$ cat config.mk
export PLATFORM = asap7
export DESIGN_NAME = inv_round_key_feeder_flat
export DESIGN_NICKNAME = d
export VERILOG_FILES = /design/src/rtl/inv_round_key_feeder_if.sv /design/src/rtl/inv_round_key_feeder.sv /design/src/flat_wrapper.sv
export SDC_FILE = /design/constraint.sdc
export NUM_CORES = 2
export LEC_CHECK = 0
export BUFFER_PORTS_ARGS = -buffer_cell BUFx2_ASAP7_75t_R
export CORE_AREA = 1 1 51.8 52
export CORNER = BC
export CTS_BUF_LIST = BUFx8_ASAP7_75t_R
export DETAILED_ROUTE_END_ITERATION = 10
export DIE_AREA = 0 0 52.8 53
export PLACE_DENSITY = 0.69
export SLEW_MARGIN = 10
export SYNTH_ARGS = -nofsm -noshare
export SYNTH_HDL_FRONTEND = slang
export SYNTH_SLANG_ARGS = --single-unit
export TNS_END_PERCENT = 5
$ cat constraint.sdc
# times in ps, capacitances in fF
create_clock -name HCLK -period 235 [get_ports HCLK]
set_clock_uncertainty 20 [all_clocks]
set_input_delay 35.25 -clock HCLK [delete_from_list [all_inputs] [get_ports HCLK]]
set_output_delay 35.25 -clock HCLK [all_outputs]
set_load 0.5 [all_outputs]
$ cat src/rtl/inv_round_key_feeder_if.sv
// Round-key stream between the inverse key feeder and the inverse-cipher datapath.
// The master drives key/index/last with valid, and the slave answers with ready.
interface inv_round_key_feeder_if #(
   parameter int KW = 128
);
   logic          rk_valid;
   logic          rk_ready;
   logic [KW-1:0] round_key;
   logic [3:0]    round_idx;
   logic          rk_last;

   modport master (output rk_valid, round_key, round_idx, rk_last, input rk_ready);
   modport slave  (input rk_valid, round_key, round_idx, rk_last, output rk_ready);
endinterface

$ cat src/rtl/inv_round_key_feeder.sv
// Latches the cipher key and the expanded round keys into a local bank, then
// replays the bank from round 10 down to round 0 over a valid/ready stream.
module inv_round_key_feeder #(
   parameter int KW = 128,
   parameter int NR = 10
) (
   input  logic          HCLK,
   input  logic          n_rst,
   input  logic          keys_ready,
   input  logic [KW-1:0] keyword,
   input  logic [KW-1:0] subkey0,
   input  logic [KW-1:0] subkey1,
   input  logic [KW-1:0] subkey2,
   input  logic [KW-1:0] subkey3,
   input  logic [KW-1:0] subkey4,
   input  logic [KW-1:0] subkey5,
   input  logic [KW-1:0] subkey6,
   input  logic [KW-1:0] subkey7,
   input  logic [KW-1:0] subkey8,
   input  logic [KW-1:0] subkey9,
   input  logic          start,
   input  logic          abort,
   inv_round_key_feeder_if.master rk,
   output logic          busy,
   output logic          done,
   output logic          start_err
);
   typedef enum logic [1:0] {IDLE, ISSUE, DONE} state_t;

   localparam logic [3:0] TOP = 4'(NR);

   state_t                 state, state_nxt;
   logic [NR-1:0][KW-1:0]  sk;
   logic [NR:0][KW-1:0]    bank;
   logic [3:0]             idx;
   logic                   accept, launch;

   assign sk = {subkey9, subkey8, subkey7, subkey6, subkey5,
                subkey4, subkey3, subkey2, subkey1, subkey0};

   assign accept = rk.rk_valid & rk.rk_ready;
   assign launch = (state == IDLE) & start & keys_ready & ~abort;

   always_ff @(posedge HCLK or negedge n_rst) begin
      if (!n_rst) state <= IDLE;
      else        state <= state_nxt;
   end

   // abort outranks acceptance, so an aborted final beat never reaches DONE
   always_comb begin
      state_nxt = state;
      case (state)
         IDLE:    if (launch) state_nxt = ISSUE;
         ISSUE:   if (abort) state_nxt = IDLE;
                  else if (accept && idx == 4'd0) state_nxt = DONE;
         DONE:    state_nxt = IDLE;
         default: state_nxt = IDLE;
      endcase
   end

   // Every output is registered: status comes from the next state, and the
   // key register is preloaded with the next bank entry as each beat is taken.
   always_ff @(posedge HCLK or negedge n_rst) begin
      if (!n_rst) begin
         bank         <= '0;
         idx          <= '0;
         rk.rk_valid  <= 1'b0;
         rk.round_key <= '0;
         rk.round_idx <= '0;
         rk.rk_last   <= 1'b0;
         busy         <= 1'b0;
         done         <= 1'b0;
         start_err    <= 1'b0;
      end else begin
         rk.rk_valid <= (state_nxt == ISSUE);
         busy        <= (state_nxt != IDLE);
         done        <= (state_nxt == DONE);
         start_err   <= (state == IDLE) & start & ~keys_ready & ~abort;
         if (launch) begin
            bank         <= {sk, keyword};
            idx          <= TOP;
            rk.round_key <= sk[NR-1];
            rk.round_idx <= TOP;
            rk.rk_last   <= 1'b0;
         end else if (state == ISSUE && accept && !abort && idx != 4'd0) begin
            idx          <= idx - 4'd1;
            rk.round_key <= bank[idx - 4'd1];
            rk.round_idx <= idx - 4'd1;
            rk.rk_last   <= (idx == 4'd1);
         end
      end
   end
endmodule

$ cat src/flat_wrapper.sv
// flat-port wrapper written by rule: the top's interface ports become plain ports
module inv_round_key_feeder_flat 
#(
   parameter int KW = 128,
   parameter int NR = 10
)
  (HCLK, n_rst, keys_ready, keyword, subkey0, subkey1, subkey2, subkey3, subkey4, subkey5, subkey6, subkey7, subkey8, subkey9, start, abort, busy, done, start_err, rk_rk_valid, rk_round_key, rk_round_idx, rk_rk_last, rk_rk_ready);
  inv_round_key_feeder_if #(.KW(KW)) rk_i ();
  input  logic HCLK;
  input  logic n_rst;
  input  logic keys_ready;
  input  logic [KW-1:0] keyword;
  input  logic [KW-1:0] subkey0;
  input  logic [KW-1:0] subkey1;
  input  logic [KW-1:0] subkey2;
  input  logic [KW-1:0] subkey3;
  input  logic [KW-1:0] subkey4;
  input  logic [KW-1:0] subkey5;
  input  logic [KW-1:0] subkey6;
  input  logic [KW-1:0] subkey7;
  input  logic [KW-1:0] subkey8;
  input  logic [KW-1:0] subkey9;
  input  logic start;
  input  logic abort;
  output logic busy;
  output logic done;
  output logic start_err;
  output wire logic [$bits(rk_i.rk_valid)-1:0] rk_rk_valid;
  output wire logic [$bits(rk_i.round_key)-1:0] rk_round_key;
  output wire logic [$bits(rk_i.round_idx)-1:0] rk_round_idx;
  output wire logic [$bits(rk_i.rk_last)-1:0] rk_rk_last;
  input wire logic [$bits(rk_i.rk_ready)-1:0] rk_rk_ready;
  assign rk_rk_valid = rk_i.rk_valid;
  assign rk_round_key = rk_i.round_key;
  assign rk_round_idx = rk_i.round_idx;
  assign rk_rk_last = rk_i.rk_last;
  assign rk_i.rk_ready = rk_rk_ready;
  inv_round_key_feeder #(.KW(KW), .NR(NR)) u_core (.HCLK(HCLK), .n_rst(n_rst), .keys_ready(keys_ready), .keyword(keyword), .subkey0(subkey0), .subkey1(subkey1), .subkey2(subkey2), .subkey3(subkey3), .subkey4(subkey4), .subkey5(subkey5), .subkey6(subkey6), .subkey7(subkey7), .subkey8(subkey8), .subkey9(subkey9), .start(start), .abort(abort), .rk(rk_i), .busy(busy), .done(done), .start_err(start_err));
endmodule
======== Word level (Yosys, flattened, before mapping) ========
Index checks and enable logic that the tools add are counted.
cells by class
  $add $sub $neg .......................... 1
  magnitude comparators ................... 1
  eq/ne operators ......................... 4
  muxes and demuxes ....................... 12
  bitwise logic cells ..................... 8
  reduce and logical (&&, ||, !) cells .... 10
operator list
  cell                                                                  number
  128-bit binary-select mux with 4-bit select                           1
  128-bit 2-to-1 mux                                                    3
  4-bit 2-to-1 mux                                                      2
  1-bit AND                                                             6
  2-bit 2-to-1 mux                                                      3
  4-bit by 5-bit < comparator with 1-bit output, second input constant  1
  2-bit by 1-bit == test with 1-bit output, second input constant       2
  4-bit by 1-bit == test with 1-bit output, second input constant       1
  1-bit logical AND                                                     4
  4-bit zero test                                                       1
  2-bit one-hot mux with 2 select lines                                 1
  2-bit nonzero test                                                    2
  4-bit nonzero test                                                    1
  4-bit by 1-bit subtractor with 4-bit output, second input constant    1
  2-bit == test, second input constant                                  1
  2-bit zero test                                                       1
  1-bit 2-to-1 mux                                                      2
  1-bit NOT                                                             2
  1-bit zero test                                                       1
word-level totals
  bits in registers ....................... 1547
  bits of input ports ..................... 1414
  output and inout bits ................... 137
  logic and storage cells ................. 55

======== Logic depth before layout (Yosys ltp) ========
  word-level depth ........................ 7
  gate-level depth with buffers ........... 9
  mapped depth without buffers ............ 5

======== Worst setup path after synthesis ========
OpenSTA, ideal clock, no wires.
  kind .................................... register to register
  start point ............................. register u_core.rk.round_idx[0] (netlist name)
  end point ............................... register u_core.rk.round_key[107] (netlist name)
  library setup time ...................... 14.6 ps
  arrival time ............................ 197.0 ps
  data required time ...................... 200.4 ps
  slack ................................... 3.3 ps
  cell stages (with the launch flop) ...... 10
  path buffers ............................ 4
  period minus slack after synthesis ...... 231.7 ps
  cell sequence ........................... DFFASRHQNx1 -> BUFx3 -> AND4x1 -> OR5x1 -> BUFx3 -> AND2x4 -> BUFx6f -> BUFx6f -> AOI21x1 -> OA21x2

==> impl_metrics.xml <==
<?xml version="1.0" encoding="UTF-8"?>
<metrics>
  <group name="outcome">
    <metric name="outcome" unit="">finished, violations left</metric>
    <metric name="failed_checks" unit="">negative hold slack, negative setup slack</metric>
  </group>
  <group name="global_route">
    <metric name="first_global_vias" unit="">95600</metric>
    <metric name="grt_pass1_wl" unit="um">59500</metric>
    <metric name="grtUsageTotal" unit="">0.174</metric>
    <metric name="pin_count_of_the_biggest_net_entering_global_routing" unit="">91</metric>
    <metric name="grt.overflow.total" unit="">0</metric>
  </group>
  <group name="synth">
    <metric name="yosys.area.top_type_share" unit="">0.514</metric>
    <metric name="netlist-cell-type-count" unit="">26</metric>
    <metric name="synth_xor_area_frac" unit="">0.000282</metric>
    <metric name="async_flop_share" unit="">1.00</metric>
    <metric name="synthesis.area_per_instance" unit="um^2">0.145</metric>
    <metric name="synthAdderAreaFrac" unit="">0</metric>
    <metric name="top_cells_by_area_synth" unit="">DFFASRHQNx1_ASAP7_75t_R 51%, AO21x1_ASAP7_75t_R 12%, NOR2x1_ASAP7_75t_R 6.9%</metric>
    <metric name="yosysSeqAreaShare" unit="">0.514</metric>
    <metric name="yosys.area_share.simple" unit="">0.179</metric>
    <metric name="synthFlopType" unit="">DFFASRHQNx1_ASAP7_75t_R</metric>
    <metric name="synth.ff_latch_count" unit="">1545</metric>
    <metric name="netlist.top_cell.by_area" unit="">DFFASRHQNx1_ASAP7_75t_R</metric>
    <metric name="synth-warning-count" unit="">1</metric>
    <metric name="compound_gate_portion_of_the_synthesized_area" unit="">0.238</metric>
    <metric name="synthesis.instances" unit="">7849</metric>
    <metric name="combined_area_of_all_synthesized_cells" unit="mm^2">0.00114</metric>
    <metric name="dominant_combinational_cell_family_by_area_after_synthesis" unit="">compound AO/OA/AOI/OAI gates</metric>
  </group>
  <group name="sta">
    <metric name="finalSetupViolCount" unit="">921</metric>
    <metric name="rsz0062_at_grt" unit="">true</metric>
    <metric name="maxClockFrequency" unit="GHz">3.69</metric>
    <metric name="maxSlewHeadroom" unit="">0.329</metric>
    <metric name="final_critical_path_setup_slack" unit="ps">-36.1</metric>
    <metric name="min_period_over_period" unit="">1.15</metric>
    <metric name="hold_viol_final" unit="">823</metric>
    <metric name="tightestPinTransition" unit="ps">215</metric>
    <metric name="finalCriticalPeriod" unit="ps">271</metric>
    <metric name="fin_setup_tns" unit="ps">-9390</metric>
    <metric name="timing.hold.ws" unit="ps">-48.6</metric>
    <metric name="finalMaxSlewViolations" unit="">0</metric>
  </group>
  <group name="floorplanning">
    <metric name="initial_core_util" unit="">0.442</metric>
    <metric name="die_w" unit="um">52.8</metric>
    <metric name="die-height" unit="um">53</metric>
    <metric name="floorplan.core_area" unit="mm^2">0.00258</metric>
    <metric name="i_o_pin_cnt" unit="">1551</metric>
    <metric name="fp.dieArea" unit="mm^2">0.00280</metric>
    <metric name="std_cell_rows" unit="">188</metric>
  </group>
  <group name="worst_setup_path">
    <metric name="required_worst_endpoint" unit="ps">305</metric>
    <metric name="timing.critical_path.to_type" unit="">flip-flop</metric>
    <metric name="worst_ep_arrival_time" unit="ps">341</metric>
    <metric name="worst-path-max-fanout" unit="">31</metric>
    <metric name="timing.setup.critical_path_class" unit="">flip-flop to flip-flop</metric>
    <metric name="critPathLaunchType" unit="">flip-flop</metric>
  </group>
  <group name="cells_and_area">
    <metric name="syn_to_final_growth" unit="%">59.1</metric>
    <metric name="antenna-diode-count" unit="">0</metric>
    <metric name="drive_above_1_share" unit="">0.547</metric>
    <metric name="fin_nets" unit="">17900</metric>
  </group>
  <group name="placed_design">
    <metric name="place.gp.congestion" unit="">0.643</metric>
    <metric name="hpwlAfterDp" unit="um">31000</metric>
    <metric name="buffer_ports.inserted" unit="">1550</metric>
  </group>
  <group name="routing">
    <metric name="routed-via-count" unit="">129000</metric>
    <metric name="routed_wl" unit="um">53100</metric>
    <metric name="routed_via_density" unit="">7.52</metric>
    <metric name="detail-route-antenna-nets" unit="">0</metric>
    <metric name="post-route-drc-count" unit="">0</metric>
    <metric name="first_iter_violations" unit="">4210</metric>
    <metric name="drt_pass1_iterations" unit="">5</metric>
    <metric name="post_drt_wl_per_cell" unit="um">3.10</metric>
  </group>
  <group name="pwr">
    <metric name="peak_vdd_ir" unit="mV">8.95</metric>
    <metric name="internal_power" unit="mW">25.8</metric>
    <metric name="switching_power" unit="mW">14.1</metric>
    <metric name="power_density_cells" unit="mW/mm^2">22000</metric>
    <metric name="swShare" unit="">0.354</metric>
    <metric name="power" unit="mW">39.9</metric>
    <metric name="clock_power_share" unit="">0.222</metric>
    <metric name="leakagePower" unit="nW">973</metric>
    <metric name="share_comb_of_total_power" unit="">0.445</metric>
    <metric name="pwr-share-seq" unit="">0.332</metric>
  </group>
  <group name="run">
    <metric name="drv_cap" unit="">0</metric>
  </group>
  <group name="hold_path">
    <metric name="worst_hold_path_type" unit="">input pin to flip-flop</metric>
  </group>
  <group name="clock_tree">
    <metric name="clk_transition_reported_paths" unit="ps">13</metric>
    <metric name="cts_tree" unit="">built</metric>
    <metric name="htree_num_levels" unit="">4</metric>
    <metric name="cts.root.buffer_cell" unit="">BUFx8_ASAP7_75t_R</metric>
    <metric name="clk_path_buf_depth" unit="">4</metric>
    <metric name="cts_buf_count" unit="">189</metric>
    <metric name="cts_num_sinks" unit="">1545</metric>
    <metric name="clk-insertion-delay-late" unit="ps">101</metric>
  </group>
</metrics>
[metal layers]
metal	routed length, um	GRT usage	part of all wire	vias up
M1	-	-	-	41600
M2	12200	0.367	0.23	64900
M3	25900	0.361	0.49	18400
M4	10200	0.0734	0.19	3719
M5	4450	0.0550	0.084	234
M6	199	0.000594	0.0037	30
M7	96	0.00105	0.0018	-
[final cells by class]
| type | count | area (um^2) |
|---|---|---|
| clock buffer | 252 | 44.1 |
| tie | 1545 | 67.6 |
| tap | 566 | 16.5 |
| inverter | 653 | 28.9 |
| fill | 9173 | 764 |
| timing repair buffer | 7478 | 589 |
| clock inverter | 76 | 3.98 |
| sequential | 1545 | 586 |
| multi-input combinational | 5024 | 477 |
[timing repair]
item	in CTS	in global routing
endpoints found under the hold margin	2899	1545
pin swaps	3	67
gates cloned	6	23
gates resized for setup	117	200
setup buffers	16	36
setup endpoints to repair	772	1263
hold buffers	2371	2859
[power groups by stage]
stage	Clock, mW	Sequential (mW)	Combinational [mW]
2_1_floorplan	0	13.0	10.7
5_1_grt	9.05	13.3	18.1
4_1_cts	8.63	13.1	15.3
3_5_place_dp	0	13.3	14.1
3_3_place_gp	0	13.2	14.0
6_report	8.87	13.3	17.8
[synth_stat cells, types with 129 or more instances]
master,count
DFFASRHQNx1_ASAP7_75t_R,1545
AO21x1_ASAP7_75t_R,1540
NOR2x1_ASAP7_75t_R,898
INVx1_ASAP7_75t_R,652
BUFx2_ASAP7_75t_R,533
AND2x2_ASAP7_75t_R,518
NAND2x1_ASAP7_75t_R,387
OA211x2_ASAP7_75t_R,385
AOI21x1_ASAP7_75t_R,258
OAI21x1_ASAP7_75t_R,257
OR2x2_ASAP7_75t_R,256
OR3x1_ASAP7_75t_R,130
AND3x1_ASAP7_75t_R,129
[through the flow]
step / std cells / setup slack, ps / cell area (um^2) / util
2_1_floorplan: 9393 / 3.31 / 1210 / -
3_3_place_gp: 11500 / -24.7 / 1360 / 0.527
3_5_place_dp: 11500 / -27.2 / 1360 / 0.527
4_1_cts: 14200 / -41.4 / 1590 / 0.616
5_1_grt: 17100 / -41.5 / 1810 / 0.703
6_report: 17100 / -36.1 / 1810 / 0.703
[kinds of logic (layout without fill, tap and decap cells)]
kind of cell,after synthesis,in the layout
xor+xnor,2,2
flops,1545,1545
simple gates,2326,2326
buf+inv,1279,8459
compound gates,2696,2696
other cells,1,1545
[sequential cells by signal, summed over array words and instances (netlist names)]
name,cells
u_core.start_err,1
u_core.state,1
u_core.busy,1
u_core.done,1
u_core.rk.round_key,128
u_core.rk.round_idx,4
u_core.bank,1408
u_core.rk.rk_last,1
[critical path, stage by stage, from the launching register on]
cell and delay (ps):
DFFASRHQNx1_ASAP7_75t_R 46, BUFx3_ASAP7_75t_R 20, BUFx4f_ASAP7_75t_R 17, BUFx10_ASAP7_75t_R 19, OA211x2_ASAP7_75t_R 51, OR3x1_ASAP7_75t_R 21
OA211x2_ASAP7_75t_R 26, OA21x2_ASAP7_75t_R 17
[cells in the final DEF, fill, tap and decap left out, types with 256 or more instances in the layout]
cell                     count
BUFx3_ASAP7_75t_R          316
OA211x2_ASAP7_75t_R        385
OAI21x1_ASAP7_75t_R        257
NOR2x1_ASAP7_75t_R         897
NAND2x1_ASAP7_75t_R        375
INVx1_ASAP7_75t_R          703
AO21x1_ASAP7_75t_R        1539
BUFx2_ASAP7_75t_R         6770
BUFx6f_ASAP7_75t_R         273
DFFASRHQNx1_ASAP7_75t_R   1545
AND2x2_ASAP7_75t_R         512
TIEHIx1_ASAP7_75t_R       1545
AOI21x1_ASAP7_75t_R        258
OR2x2_ASAP7_75t_R          256
[worst paths after layout]
check / start / to / slack, ps / cells past startpoint
worst max-delay path: u_core.rk.round_idx[0] / u_core.rk.round_key[127] / -36 / 7
worst min-delay path: subkey8[95] / u_core.bank[1247] / -49 / 4
worst max register to register: u_core.rk.round_idx[0] / u_core.rk.round_key[127] / -36 / 7
worst min register to register: u_core.bank[1330] / u_core.bank[1330] / 18 / 1
max in group asynchronous: n_rst / u_core.bank[270] / 7 / 9
min in group asynchronous: n_rst / u_core.bank[1072] / 21 / 7
(Power assumes the default switching activity.)
